**config.mk**
```make
export PLATFORM = ihp-sg13g2
export DESIGN_NAME = cdb_arbiter
export DESIGN_NICKNAME = d
export VERILOG_FILES = /design/src/rtl/cdb_pkg.sv /design/src/rtl/cdb_rr_select.sv /design/src/rtl/cdb_arbiter.sv
export SDC_FILE = /design/constraint.sdc
export NUM_CORES = 1
export LEC_CHECK = 0
export BUFFER_PORTS_ARGS = -buffer_cell sg13g2_buf_2
export CAP_MARGIN = 30
export CORE_MARGIN = 20
export CORE_UTILIZATION = 42
export CTS_BUF_LIST = sg13g2_buf_8 sg13g2_buf_16
export CTS_CLUSTER_DIAMETER = 150
export CTS_CLUSTER_SIZE = 4
export DETAILED_ROUTE_END_ITERATION = 6
export GPL_ROUTABILITY_DRIVEN = 1
export PLACE_DENSITY = 0.71
export REMOVE_ABC_BUFFERS = 1
export SYNTH_ARGS = -nofsm -noshare
export SYNTH_HDL_FRONTEND = slang
export SYNTH_HIERARCHICAL = 1
export SYNTH_SLANG_ARGS = --single-unit
```
**constraint.sdc**
```tcl
create_clock -name clk -period 4.3 [get_ports clk]
set_input_delay 0.86 -clock clk [delete_from_list [all_inputs] [get_ports clk]]
set_output_delay 0.86 -clock clk [all_outputs]
set_load 0.05 [all_outputs]
```
**src/rtl/cdb_pkg.sv**
```systemverilog
// Shared CDB arbiter types: default ROB geometry, broadcast bus struct and the ROB age helper.
package cdb_pkg;

  localparam int unsigned ROB_DEPTH     = 32;
  localparam int unsigned TAG_W         = $clog2(ROB_DEPTH);

  // Widest supported tag (ROB_DEPTH up to 256); the age helper also has room for the rdptr wrap bit.
  localparam int unsigned CDB_TAG_W_MAX = 8;
  localparam int unsigned CDB_AGE_W     = CDB_TAG_W_MAX + 1;

  typedef struct packed {
    logic                     val;
    logic [CDB_TAG_W_MAX-1:0] robtag;
    logic [31:0]              swaddr;
  } cdb_bus_t;

  // Distance of a tag from the ROB head, wrapped to tag_w bits.
  function automatic logic [CDB_AGE_W-1:0] cdb_age(
    input logic [CDB_AGE_W-1:0] tag,
    input logic [CDB_AGE_W-1:0] rdptr,
    input int unsigned          tag_w
  );
    logic [CDB_AGE_W-1:0] mask;
    mask = '0;
    for (int unsigned b = 0; b < CDB_AGE_W; b++) begin
      if (b < tag_w) mask[b] = 1'b1;
    end
    return (tag - rdptr) & mask;
  endfunction

endpackage

```
**src/rtl/cdb_rr_select.sv**
```systemverilog
// Round-robin one-hot grant: first set request at or above ptr_i, wrapping around.
module cdb_rr_select #(
  parameter int unsigned NUM_REQ = 4,
  parameter int unsigned PTR_W   = 2
) (
  input  logic [NUM_REQ-1:0] req_i,
  input  logic [PTR_W-1:0]   ptr_i,
  output logic [NUM_REQ-1:0] gnt_o
);
  import cdb_pkg::*;

  logic [PTR_W-1:0] idx;
  logic             found;

  always_comb begin
    gnt_o = '0;
    found = 1'b0;
    idx   = '0;
    for (int unsigned k = 0; k < NUM_REQ; k++) begin
      idx = PTR_W'((32'(ptr_i) + k) % NUM_REQ);
      if (!found && req_i[idx]) begin
        gnt_o[idx] = 1'b1;
        found      = 1'b1;
      end
    end
  end

endmodule

```
**src/rtl/cdb_arbiter.sv**
```systemverilog
// Common data bus arbiter: squashes results younger than a mispredicted branch and registers one broadcast per cycle.
// Define CDB_ARB_AGE_PRIO_EN to grant the oldest eligible result instead of round-robin.
module cdb_arbiter #(
  parameter int unsigned NUM_REQ   = 4,
  parameter int unsigned ROB_DEPTH = cdb_pkg::ROB_DEPTH,
  localparam int unsigned TAG_W    = $clog2(ROB_DEPTH)
) (
  input  logic                          clk,
  input  logic                          rst_b,
  input  logic [NUM_REQ-1:0]            fu_req,
  input  logic [NUM_REQ-1:0][TAG_W-1:0] fu_robtag,
  input  logic [NUM_REQ-1:0][31:0]      fu_data,
  output logic [NUM_REQ-1:0]            fu_ack,
  input  logic [TAG_W:0]                rob_rdptr,
  input  logic                          cdb_flush,
  input  logic [TAG_W-1:0]              cfc_robtag,
  output logic                          cdb_val,
  output logic [TAG_W-1:0]              cdb_robtag,
  output logic [31:0]                   cdb_swaddr
);
  import cdb_pkg::*;

  localparam int unsigned PTR_W = (NUM_REQ > 1) ? $clog2(NUM_REQ) : 1;

  logic [CDB_AGE_W-1:0]              cfc_age;
  logic [NUM_REQ-1:0][CDB_AGE_W-1:0] req_age;
  logic [NUM_REQ-1:0]                squash;
  logic [NUM_REQ-1:0]                elig;
  logic [NUM_REQ-1:0]                gnt;
  logic                              gnt_any;
  logic [PTR_W-1:0]                  gnt_idx;
  cdb_bus_t                          bus_q, bus_d;

  always_comb begin
    req_age = '0;
    squash  = '0;
    cfc_age = cdb_age(CDB_AGE_W'(cfc_robtag), CDB_AGE_W'(rob_rdptr), TAG_W);
    for (int unsigned i = 0; i < NUM_REQ; i++) begin
      req_age[i] = cdb_age(CDB_AGE_W'(fu_robtag[i]), CDB_AGE_W'(rob_rdptr), TAG_W);
      squash[i]  = cdb_flush & fu_req[i] & (req_age[i] > cfc_age);
    end
    elig = fu_req & ~squash;
  end

`ifdef CDB_ARB_AGE_PRIO_EN
  logic [CDB_AGE_W-1:0] best_age;
  logic [PTR_W-1:0]     best_idx;
  logic                 found;

  // Strict less-than keeps the lowest index on equal ages.
  always_comb begin
    gnt      = '0;
    best_age = '1;
    best_idx = '0;
    found    = 1'b0;
    for (int unsigned i = 0; i < NUM_REQ; i++) begin
      if (elig[i] && (!found || (req_age[i] < best_age))) begin
        found    = 1'b1;
        best_age = req_age[i];
        best_idx = PTR_W'(i);
      end
    end
    if (found) gnt[best_idx] = 1'b1;
  end
`else
  logic [PTR_W-1:0] rr_ptr_q, rr_ptr_d;

  cdb_rr_select #(
    .NUM_REQ (NUM_REQ),
    .PTR_W   (PTR_W)
  ) u_rr_select (
    .req_i (elig),
    .ptr_i (rr_ptr_q),
    .gnt_o (gnt)
  );

  always_comb begin
    rr_ptr_d = rr_ptr_q;
    if (gnt_any) begin
      rr_ptr_d = (gnt_idx == PTR_W'(NUM_REQ - 1)) ? '0 : gnt_idx + 1'b1;
    end
  end

  always_ff @(posedge clk or negedge rst_b) begin
    if (!rst_b) rr_ptr_q <= '0;
    else        rr_ptr_q <= rr_ptr_d;
  end
`endif

  always_comb begin
    gnt_idx = '0;
    for (int unsigned i = 0; i < NUM_REQ; i++) begin
      if (gnt[i]) gnt_idx = PTR_W'(i);
    end
  end

  assign gnt_any = |gnt;

  // A squashed registered broadcast can only stay valid through a fresh grant, which overwrites it.
  always_comb begin
    bus_d     = bus_q;
    bus_d.val = gnt_any;
    if (gnt_any) begin
      bus_d.robtag = CDB_TAG_W_MAX'(fu_robtag[gnt_idx]);
      bus_d.swaddr = fu_data[gnt_idx];
    end
  end

  always_ff @(posedge clk or negedge rst_b) begin
    if (!rst_b) bus_q <= '0;
    else        bus_q <= bus_d;
  end

  assign fu_ack     = rst_b ? (gnt | squash) : '0;
  assign cdb_val    = bus_q.val;
  assign cdb_robtag = TAG_W'(bus_q.robtag);
  assign cdb_swaddr = bus_q.swaddr;

endmodule

```
==> reports/results.tsv, run 1 <==
metric	value	unit
Initial Util	43.7	%
Combinational Power Share	53.5	%
WL Metal2	9.96	mm
Crit Path Class	primary input to output pin	
max-fanout violation count	0	
HPWL after DPL	17.9	mm
H-tree lvl count	3	
Max Cap Viol	0	
Main synth FF type	dfrbpq_1	
min-delay worst type	flop to flop	
PwrDens	252	nW/um2
syn avg cell area	12.5	um2
multi-input logic area	4610	um2
total placed cells including tap cells	786	
First-pass DRT Iterations	4	
critical path endpoint category	output pin	
CTS Sinks	40	
TritonCTS buffer count	9	
CTS Buffer Depth	2	
Area growth syn-to-layout	30.2	%
CP Depth	17	
Port-buffer cells	206	
sw frac	41.5	%
setup bufs post-CTS	0	
post-detailed-route via-to-cell ratio	5.81	
critical path fanouts, max	8	
worst-margin pin slew	372	ps
Final Non-Filler Cells	795	
clk_skew	0.731	ps
Clock Pin Slew Worst Setup and Hold Paths	30	ps
final hold violations	0	
R2R Setup Slk	2410	ps
total number of tap cells	0	
Skew-Pair Late Insertion Delay	170	ps
Worst setup startpoint	rob_rdptr[1]	
CTS tree	built	
CP max stage delay	320	ps
number of top-level pins	208	
synth cell count leaders	127 x nand2_1, 95 x a21oi_1, 63 x o21ai_1	
DIE AREA	28700	um2
RR Startpoint	rr_ptr_q[1]$_DFFE_PN0P_	
crit path capture	fu_ack[2]	
worst r2r path cells	11	
detailed-route via count	4620	
family with the most delay on the worst path	compound AO/OA/AOI/OAI gates	
total negative setup slack	0	ps
post-CTS sizing	0	
Fill cells	948	
placement row count	33	
# DRC	0	
nets	963	
routability cong.	0.609	
RSZ-0062 raised after global routing	false	
Seq pwr share	35.9	%
maximum VDD drop	5750	uV
vias in the first global route	4562	
share of the synthesized area in the top cell type	27.8	%
Worst slew margin	85.2	%
Leakage	485	nW
post-synth top area cell	dfrbpq_1	
Final Cell Area	9160	um2
startpoint types	primary input	
CP arrival	2950	ps
Wirelength per Cell	25.7	um
period utilisation layout	88.7	%
pin count of the biggest net entering global routing	9	
P_sw	0.957	mW
Critical Path RT	3440	ps
Ant. Diodes	0	
crit-path cells	buf_2 > buf_1 > inv_4 > a21oi_2 > o21ai_1 > xnor2_1 > a22oi_1 > a21o_1 > nand3_1 > and3_1 > nor2_1 > o21ai_1 > a21oi_1 > inv_1 > and2_1 > a21oi_1 > buf_2	
Synth Register Bits	40	
DR iter-0 viols	226	
Metal3 routed WL	9.90	mm
slowest cell on the critical path	xnor2_1	
register area share after synthesis	27.8	%
share of layout cells above drive strength 1	28.3	%
Slew Limit Fails	0	
Cells after Synth	565	
post-layout min period	3810	ps
Synth area leaders	dfrbpq_1 28%, nand2_1 13%, a21oi_1 12%, mux2_1 10%, o21ai_1 8.1%	
Total GRT Usage	9.29	%
initial antenna violation count	0	
die width	169	um
WP buf/inv	5	
status	complete, no violations	
# setup viols final	0	
final wirelength	20.4	mm
worst reg2reg endpoint	cdb_swaddr[7]$_DFFE_PN0P_	
GRT overflow	0	
Synth Warn #	4	
final antenna-violating net count	0	
Core Footprint	16100	um2
Synth cell types	35	
Die H	169	um
FMAX	262	MHz
Metal4 wire len	555	um
clock power share	10.6	%
total internal power	1.35	mW
Post-CTS Hold Buffers	0	
Register Area	1960	um2
Placed Area	8950	um2
Syn Std Cell Area	7040	um2
WHS	279	ps
most frequent cell after synthesis	nand2_1	
global-route wire length before repair	30.4	mm
CTS root buffer	buf_8	
worst min-delay path by stage:
stage | start | depth (start not counted) | endpoint
after global placement | cdb_swaddr[22]$_DFFE_PN0P_ | 2 | cdb_swaddr[22]$_DFFE_PN0P_
final | cdb_robtag[1]$_DFFE_PN0P_ | 2 | cdb_robtag[1]$_DFFE_PN0P_
after global routing | cdb_robtag[3]$_DFFE_PN0P_ | 2 | cdb_robtag[3]$_DFFE_PN0P_
after floorplan | rr_ptr_q[1]$_DFFE_PN0P_ | 2 | rr_ptr_q[1]$_DFFE_PN0P_
after detailed placement | cdb_swaddr[0]$_DFFE_PN0P_ | 2 | cdb_swaddr[0]$_DFFE_PN0P_
after CTS | cdb_robtag[1]$_DFFE_PN0P_ | 2 | cdb_robtag[1]$_DFFE_PN0P_
cell type report:
cell class / instances / area share [%]
multi-input cells: 467 / 50.3
repair buffers: 264 / 25.0
flip-flops and latches: 40 / 21.4
clock buffers: 9 / 2.32
inverters: 15 / 0.990
worst min-delay path, delay by kind of cell (launching register included):
kind	cells	cell delay (ps)
AND/OR/NAND/NOR	1	40
flip-flops	1	170
AO/OA/AOI/OAI	1	40
flip-flops by register name, indices dropped and copies added (netlist names):
register / cells
cdb_val: 1
rr_ptr_q: 2
cdb_swaddr: 32
cdb_robtag: 5
layer usage:
layer	GRT usage (%)	part of all wire [%]	up-vias
Metal2	22.5	49	2074
Metal1	-	-	2430
Metal4	0.0803	2.7	0
Metal5	0	0	-
Metal3	15.5	48	116
logic make-up after synthesis:
logic type             share of synthesized area (%)
multiplexers                                    10.3
buffers and inverters                           6.63
AND/OR/NAND/NOR                                 26.9
XOR/XNOR                                        5.16
AO/OA/AOI/OAI                                   23.1
flip-flops                                      27.8
cells in the final DEF (no fill, tap or decap), types with 4 or more instances in the layout:
master	instances
a22oi_1	4
or3_1	4
and3_1	4
nor3_1	5
mux2_1	40
or2_1	4
nor2b_1	10
buf_1	58
nand4_1	12
nand2_1	127
xnor2_1	18
dfrbpq_1	40
a221oi_1	5
nand3_1	15
a21oi_1	95
buf_2	206
xor2_1	7
nand2b_1	19
nor2_1	18
buf_8	9
inv_1	12
o21ai_1	63
a21o_1	5
power by group through the flow:
stage / clock, mW / sequential (mW) / combinational (mW)
after floorplan: 0 / 1.10 / 0.647
after global placement: 0 / 0.825 / 1.21
after detailed placement: 0 / 0.832 / 1.23
after CTS: 0.250 / 0.828 / 1.24
after global routing: 0.261 / 0.840 / 1.35
final: 0.245 / 0.828 / 1.23
stage by stage:
step                util [%]  power (mW)  setup WS [ps]
finish                  56.9        2.31            487
global route            56.9        2.45            260
CTS                     56.9        2.32            501
detailed placement      55.6        2.06            487
global placement        55.6        2.03            593
floorplan                  -        1.75          -2480
Note: power is estimated with default switching activity, not from simulation.
==> run 2: changes to the inputs <==
PLACE_DENSITY = unset   (was 0.71)
PLACE_DENSITY_LB_ADDON = 0.3   (was unset)
==> run 2 against run 1 <==
  * Fmax down 4.9%
  * Via count shrank 2.3%
  * Critical endpoint unchanged
  * Highest routed layer unchanged
  * Clock-buffer cell count did not move
  * Global-route usage shrank 0.23 points
  * Critical path type unchanged
==> reports/results.tsv, run 2 (synthesis gave the netlist of run 1 again) <==
metric	value	unit	change
status	complete, no violations		unchanged
Die H	169	um	unchanged
slowest cell on the critical path	a21oi_1		was xnor2_1
setup bufs post-CTS	0		unchanged
number of top-level pins	208		unchanged
Placed Area	8940	um2	was 8950 um2
# setup viols final	0		unchanged
FMAX	249	MHz	was 262 MHz
post-layout min period	4010	ps	was 3810 ps
First-pass DRT Iterations	4		unchanged
Critical Path RT	3440	ps	about the same
Metal3 routed WL	9.48	mm	was 9.90 mm
Metal2 GRT Util	21.7	%	was 22.5%
Final Non-Filler Cells	791		was 795
Worst slew margin	81.2	%	was 85.2%
total internal power	1.36	mW	was 1.35 mW
crit-path cells	buf_2 > buf_2 > inv_4 > a21oi_2 > o21ai_1 > xnor2_1 > a22oi_1 > a21o_1 > nand3_1 > and3_1 > nor2_1 > o21ai_1 > a21oi_1 > inv_1 > and2_1 > a21oi_1 > buf_2		was buf_2 > buf_1 > inv_4 > a21oi_2 > o21ai_1 > xnor2_1 > a22oi_1 > a21o_1 > nand3_1 > and3_1 > nor2_1 > o21ai_1 > a21oi_1 > inv_1 > and2_1 > a21oi_1 > buf_2
Seq pwr share	35.9	%	about the same
startpoint types	primary input		unchanged
Wirelength per Cell	25.3	um	was 25.7 um
worst-margin pin slew	471	ps	was 372 ps
Core Footprint	16100	um2	unchanged
clock power share	10.6	%	about the same
vias in the first global route	4588		was 4562
nets	959		was 963
CP max stage delay	260	ps	was 320 ps
Post-CTS Hold Buffers	0		unchanged
critical path fanouts, max	8		unchanged
Final Cell Area	9160	um2	about the same
sw frac	41.2	%	was 41.5%
total number of tap cells	0		unchanged
max reg flops	32		unchanged
grt peak-use layer	Metal2		unchanged
Fill cells	957		was 948
Critical Path Most Common Cell	buf_2		
CTS root buffer	buf_8		unchanged
Crit Path Class	primary input to output pin		unchanged
Slew Limit Fails	0		unchanged
Metal4 wire len	454	um	was 555 um
DIE AREA	28700	um2	unchanged
Leakage	484	nW	was 485 nW
die width	169	um	unchanged
CTS Sinks	40		unchanged
Area growth syn-to-layout	30.1	%	was 30.2%
Skew-Pair Late Insertion Delay	170	ps	about the same
period utilisation layout	93.2	%	was 88.7%
Metal4 Usage GRT	0.128	%	was 0.0803%
routability cong.	0.601		was 0.609
Total GRT Usage	9.07	%	was 9.29%
Ant. Diodes	0		unchanged
global-route wire length before repair	29.8	mm	was 30.4 mm
highest-count cells in the layout ignoring fill and taps	209 x buf_2, 127 x nand2_1, 95 x a21oi_1		was 206 x buf_2, 127 x nand2_1, 95 x a21oi_1
P_sw	0.949	mW	was 0.957 mW
max-fanout violation count	0		unchanged
HPWL after DPL	17.5	mm	was 17.9 mm
post-detailed-route via-to-cell ratio	5.71		was 5.81
Initial Util	43.7	%	unchanged
Combinational Power Share	53.5	%	about the same
Port-buffer cells	206		unchanged
final hold violations	0		unchanged
detailed-route via count	4516		was 4620
TritonCTS buffer count	9		unchanged
Max Cap Viol	0		unchanged
RSZ-0062 raised after global routing	false		unchanged
maximum VDD drop	3330	uV	was 5750 uV
# DRC	0		unchanged
H-tree lvl count	3		unchanged
pin count of the biggest net entering global routing	9		unchanged
placement row count	33		unchanged
Clock Pin Slew Worst Setup and Hold Paths	30	ps	about the same
initial antenna violation count	0		unchanged
PwrDens	252	nW/um2	about the same
CP arrival	3150	ps	was 2950 ps
min-delay worst type	flop to flop		unchanged
CTS Buffer Depth	2		unchanged
WL Metal2	10.1	mm	was 9.96 mm
DR iter-0 viols	182		was 226
final wirelength	20.0	mm	was 20.4 mm
post-CTS sizing	0		unchanged
critical path endpoint category	output pin		unchanged
share of layout cells above drive strength 1	29.0	%	was 28.3%
final antenna-violating net count	0		unchanged
total negative setup slack	0	ps	unchanged
total placed cells including tap cells	782		was 786
CTS tree	built		unchanged
commonest non-fill, non-tap cell in the layout	buf_2		unchanged
clk_skew	1.40	ps	was 0.731 ps
WHS	279	ps	about the same
grt Metal3 use	15.2	%	was 15.5%
GRT overflow	0		unchanged
[run 2: cell count changes in the layout (fill, tap and decap cells not counted)]
cell and change:
buf_8 +1, buf_1 -8, buf_2 +3
[run 2: final timing paths]
| path | startpoint | to | slack, ps | depth (start not counted) |
|---|---|---|---|---|
| max | rob_rdptr[1] | fu_ack[2] | 290 | 17 |
| min | cdb_swaddr[25]$_DFFE_PN0P_ | cdb_swaddr[25]$_DFFE_PN0P_ | 280 | 2 |
| max reg2reg | rr_ptr_q[1]$_DFFE_PN0P_ | cdb_swaddr[5]$_DFFE_PN0P_ | 2300 | 12 |
| min reg2reg | cdb_swaddr[25]$_DFFE_PN0P_ | cdb_swaddr[25]$_DFFE_PN0P_ | 280 | 2 |
| max in group asynchronous | rst_b | cdb_swaddr[30]$_DFFE_PN0P_ | 2720 | 4 |
| min in group asynchronous | rst_b | cdb_swaddr[7]$_DFFE_PN0P_ | 920 | 1 |
[run 2: final cells by class]
type	count	area (um2)	share of cell area [%]
multi-input cells	467	4610	50.4
repair buffers	260	2280	24.9
flip-flops and latches	40	1960	21.4
clock buffers	9	212	2.32
inverters	15	90.7	0.991
[run 2: metrics by stage]
stage | util, % | worst slack [ps] | total power [mW]
2_1_floorplan | - | -2480 | 1.75
3_3_place_gp | 55.5 | 420 | 2.04
3_5_place_dp | 55.5 | 289 | 2.07
4_1_cts | 56.9 | 279 | 2.32
5_1_grt | 56.9 | 57.5 | 2.45
6_report | 56.9 | 291 | 2.31
[run 2: worst max-delay path: cells and delay by family]
family | cells | cell delay, ps
AO/OA/AOI/OAI | 7 | 860
XOR/XNOR | 1 | 250
buffers and inverters | 5 | 720
AND/OR/NAND/NOR | 4 | 460
[run 2: power by group through the flow]
stage	registers (mW)	logic (mW)	clock network, mW
finish	0.828	1.23	0.244
global route	0.841	1.35	0.261
CTS	0.830	1.24	0.249
detailed placement	0.833	1.24	0
global placement	0.825	1.21	0
floorplan	1.10	0.647	0
[run 2: per-layer routing]
metal | vias to the layer above | share of wire (%)
Metal1 | 2424 | -
Metal2 | 1999 | 50
Metal3 | 93 | 47
Metal4 | 0 | 2.3
Metal5 | - | 0
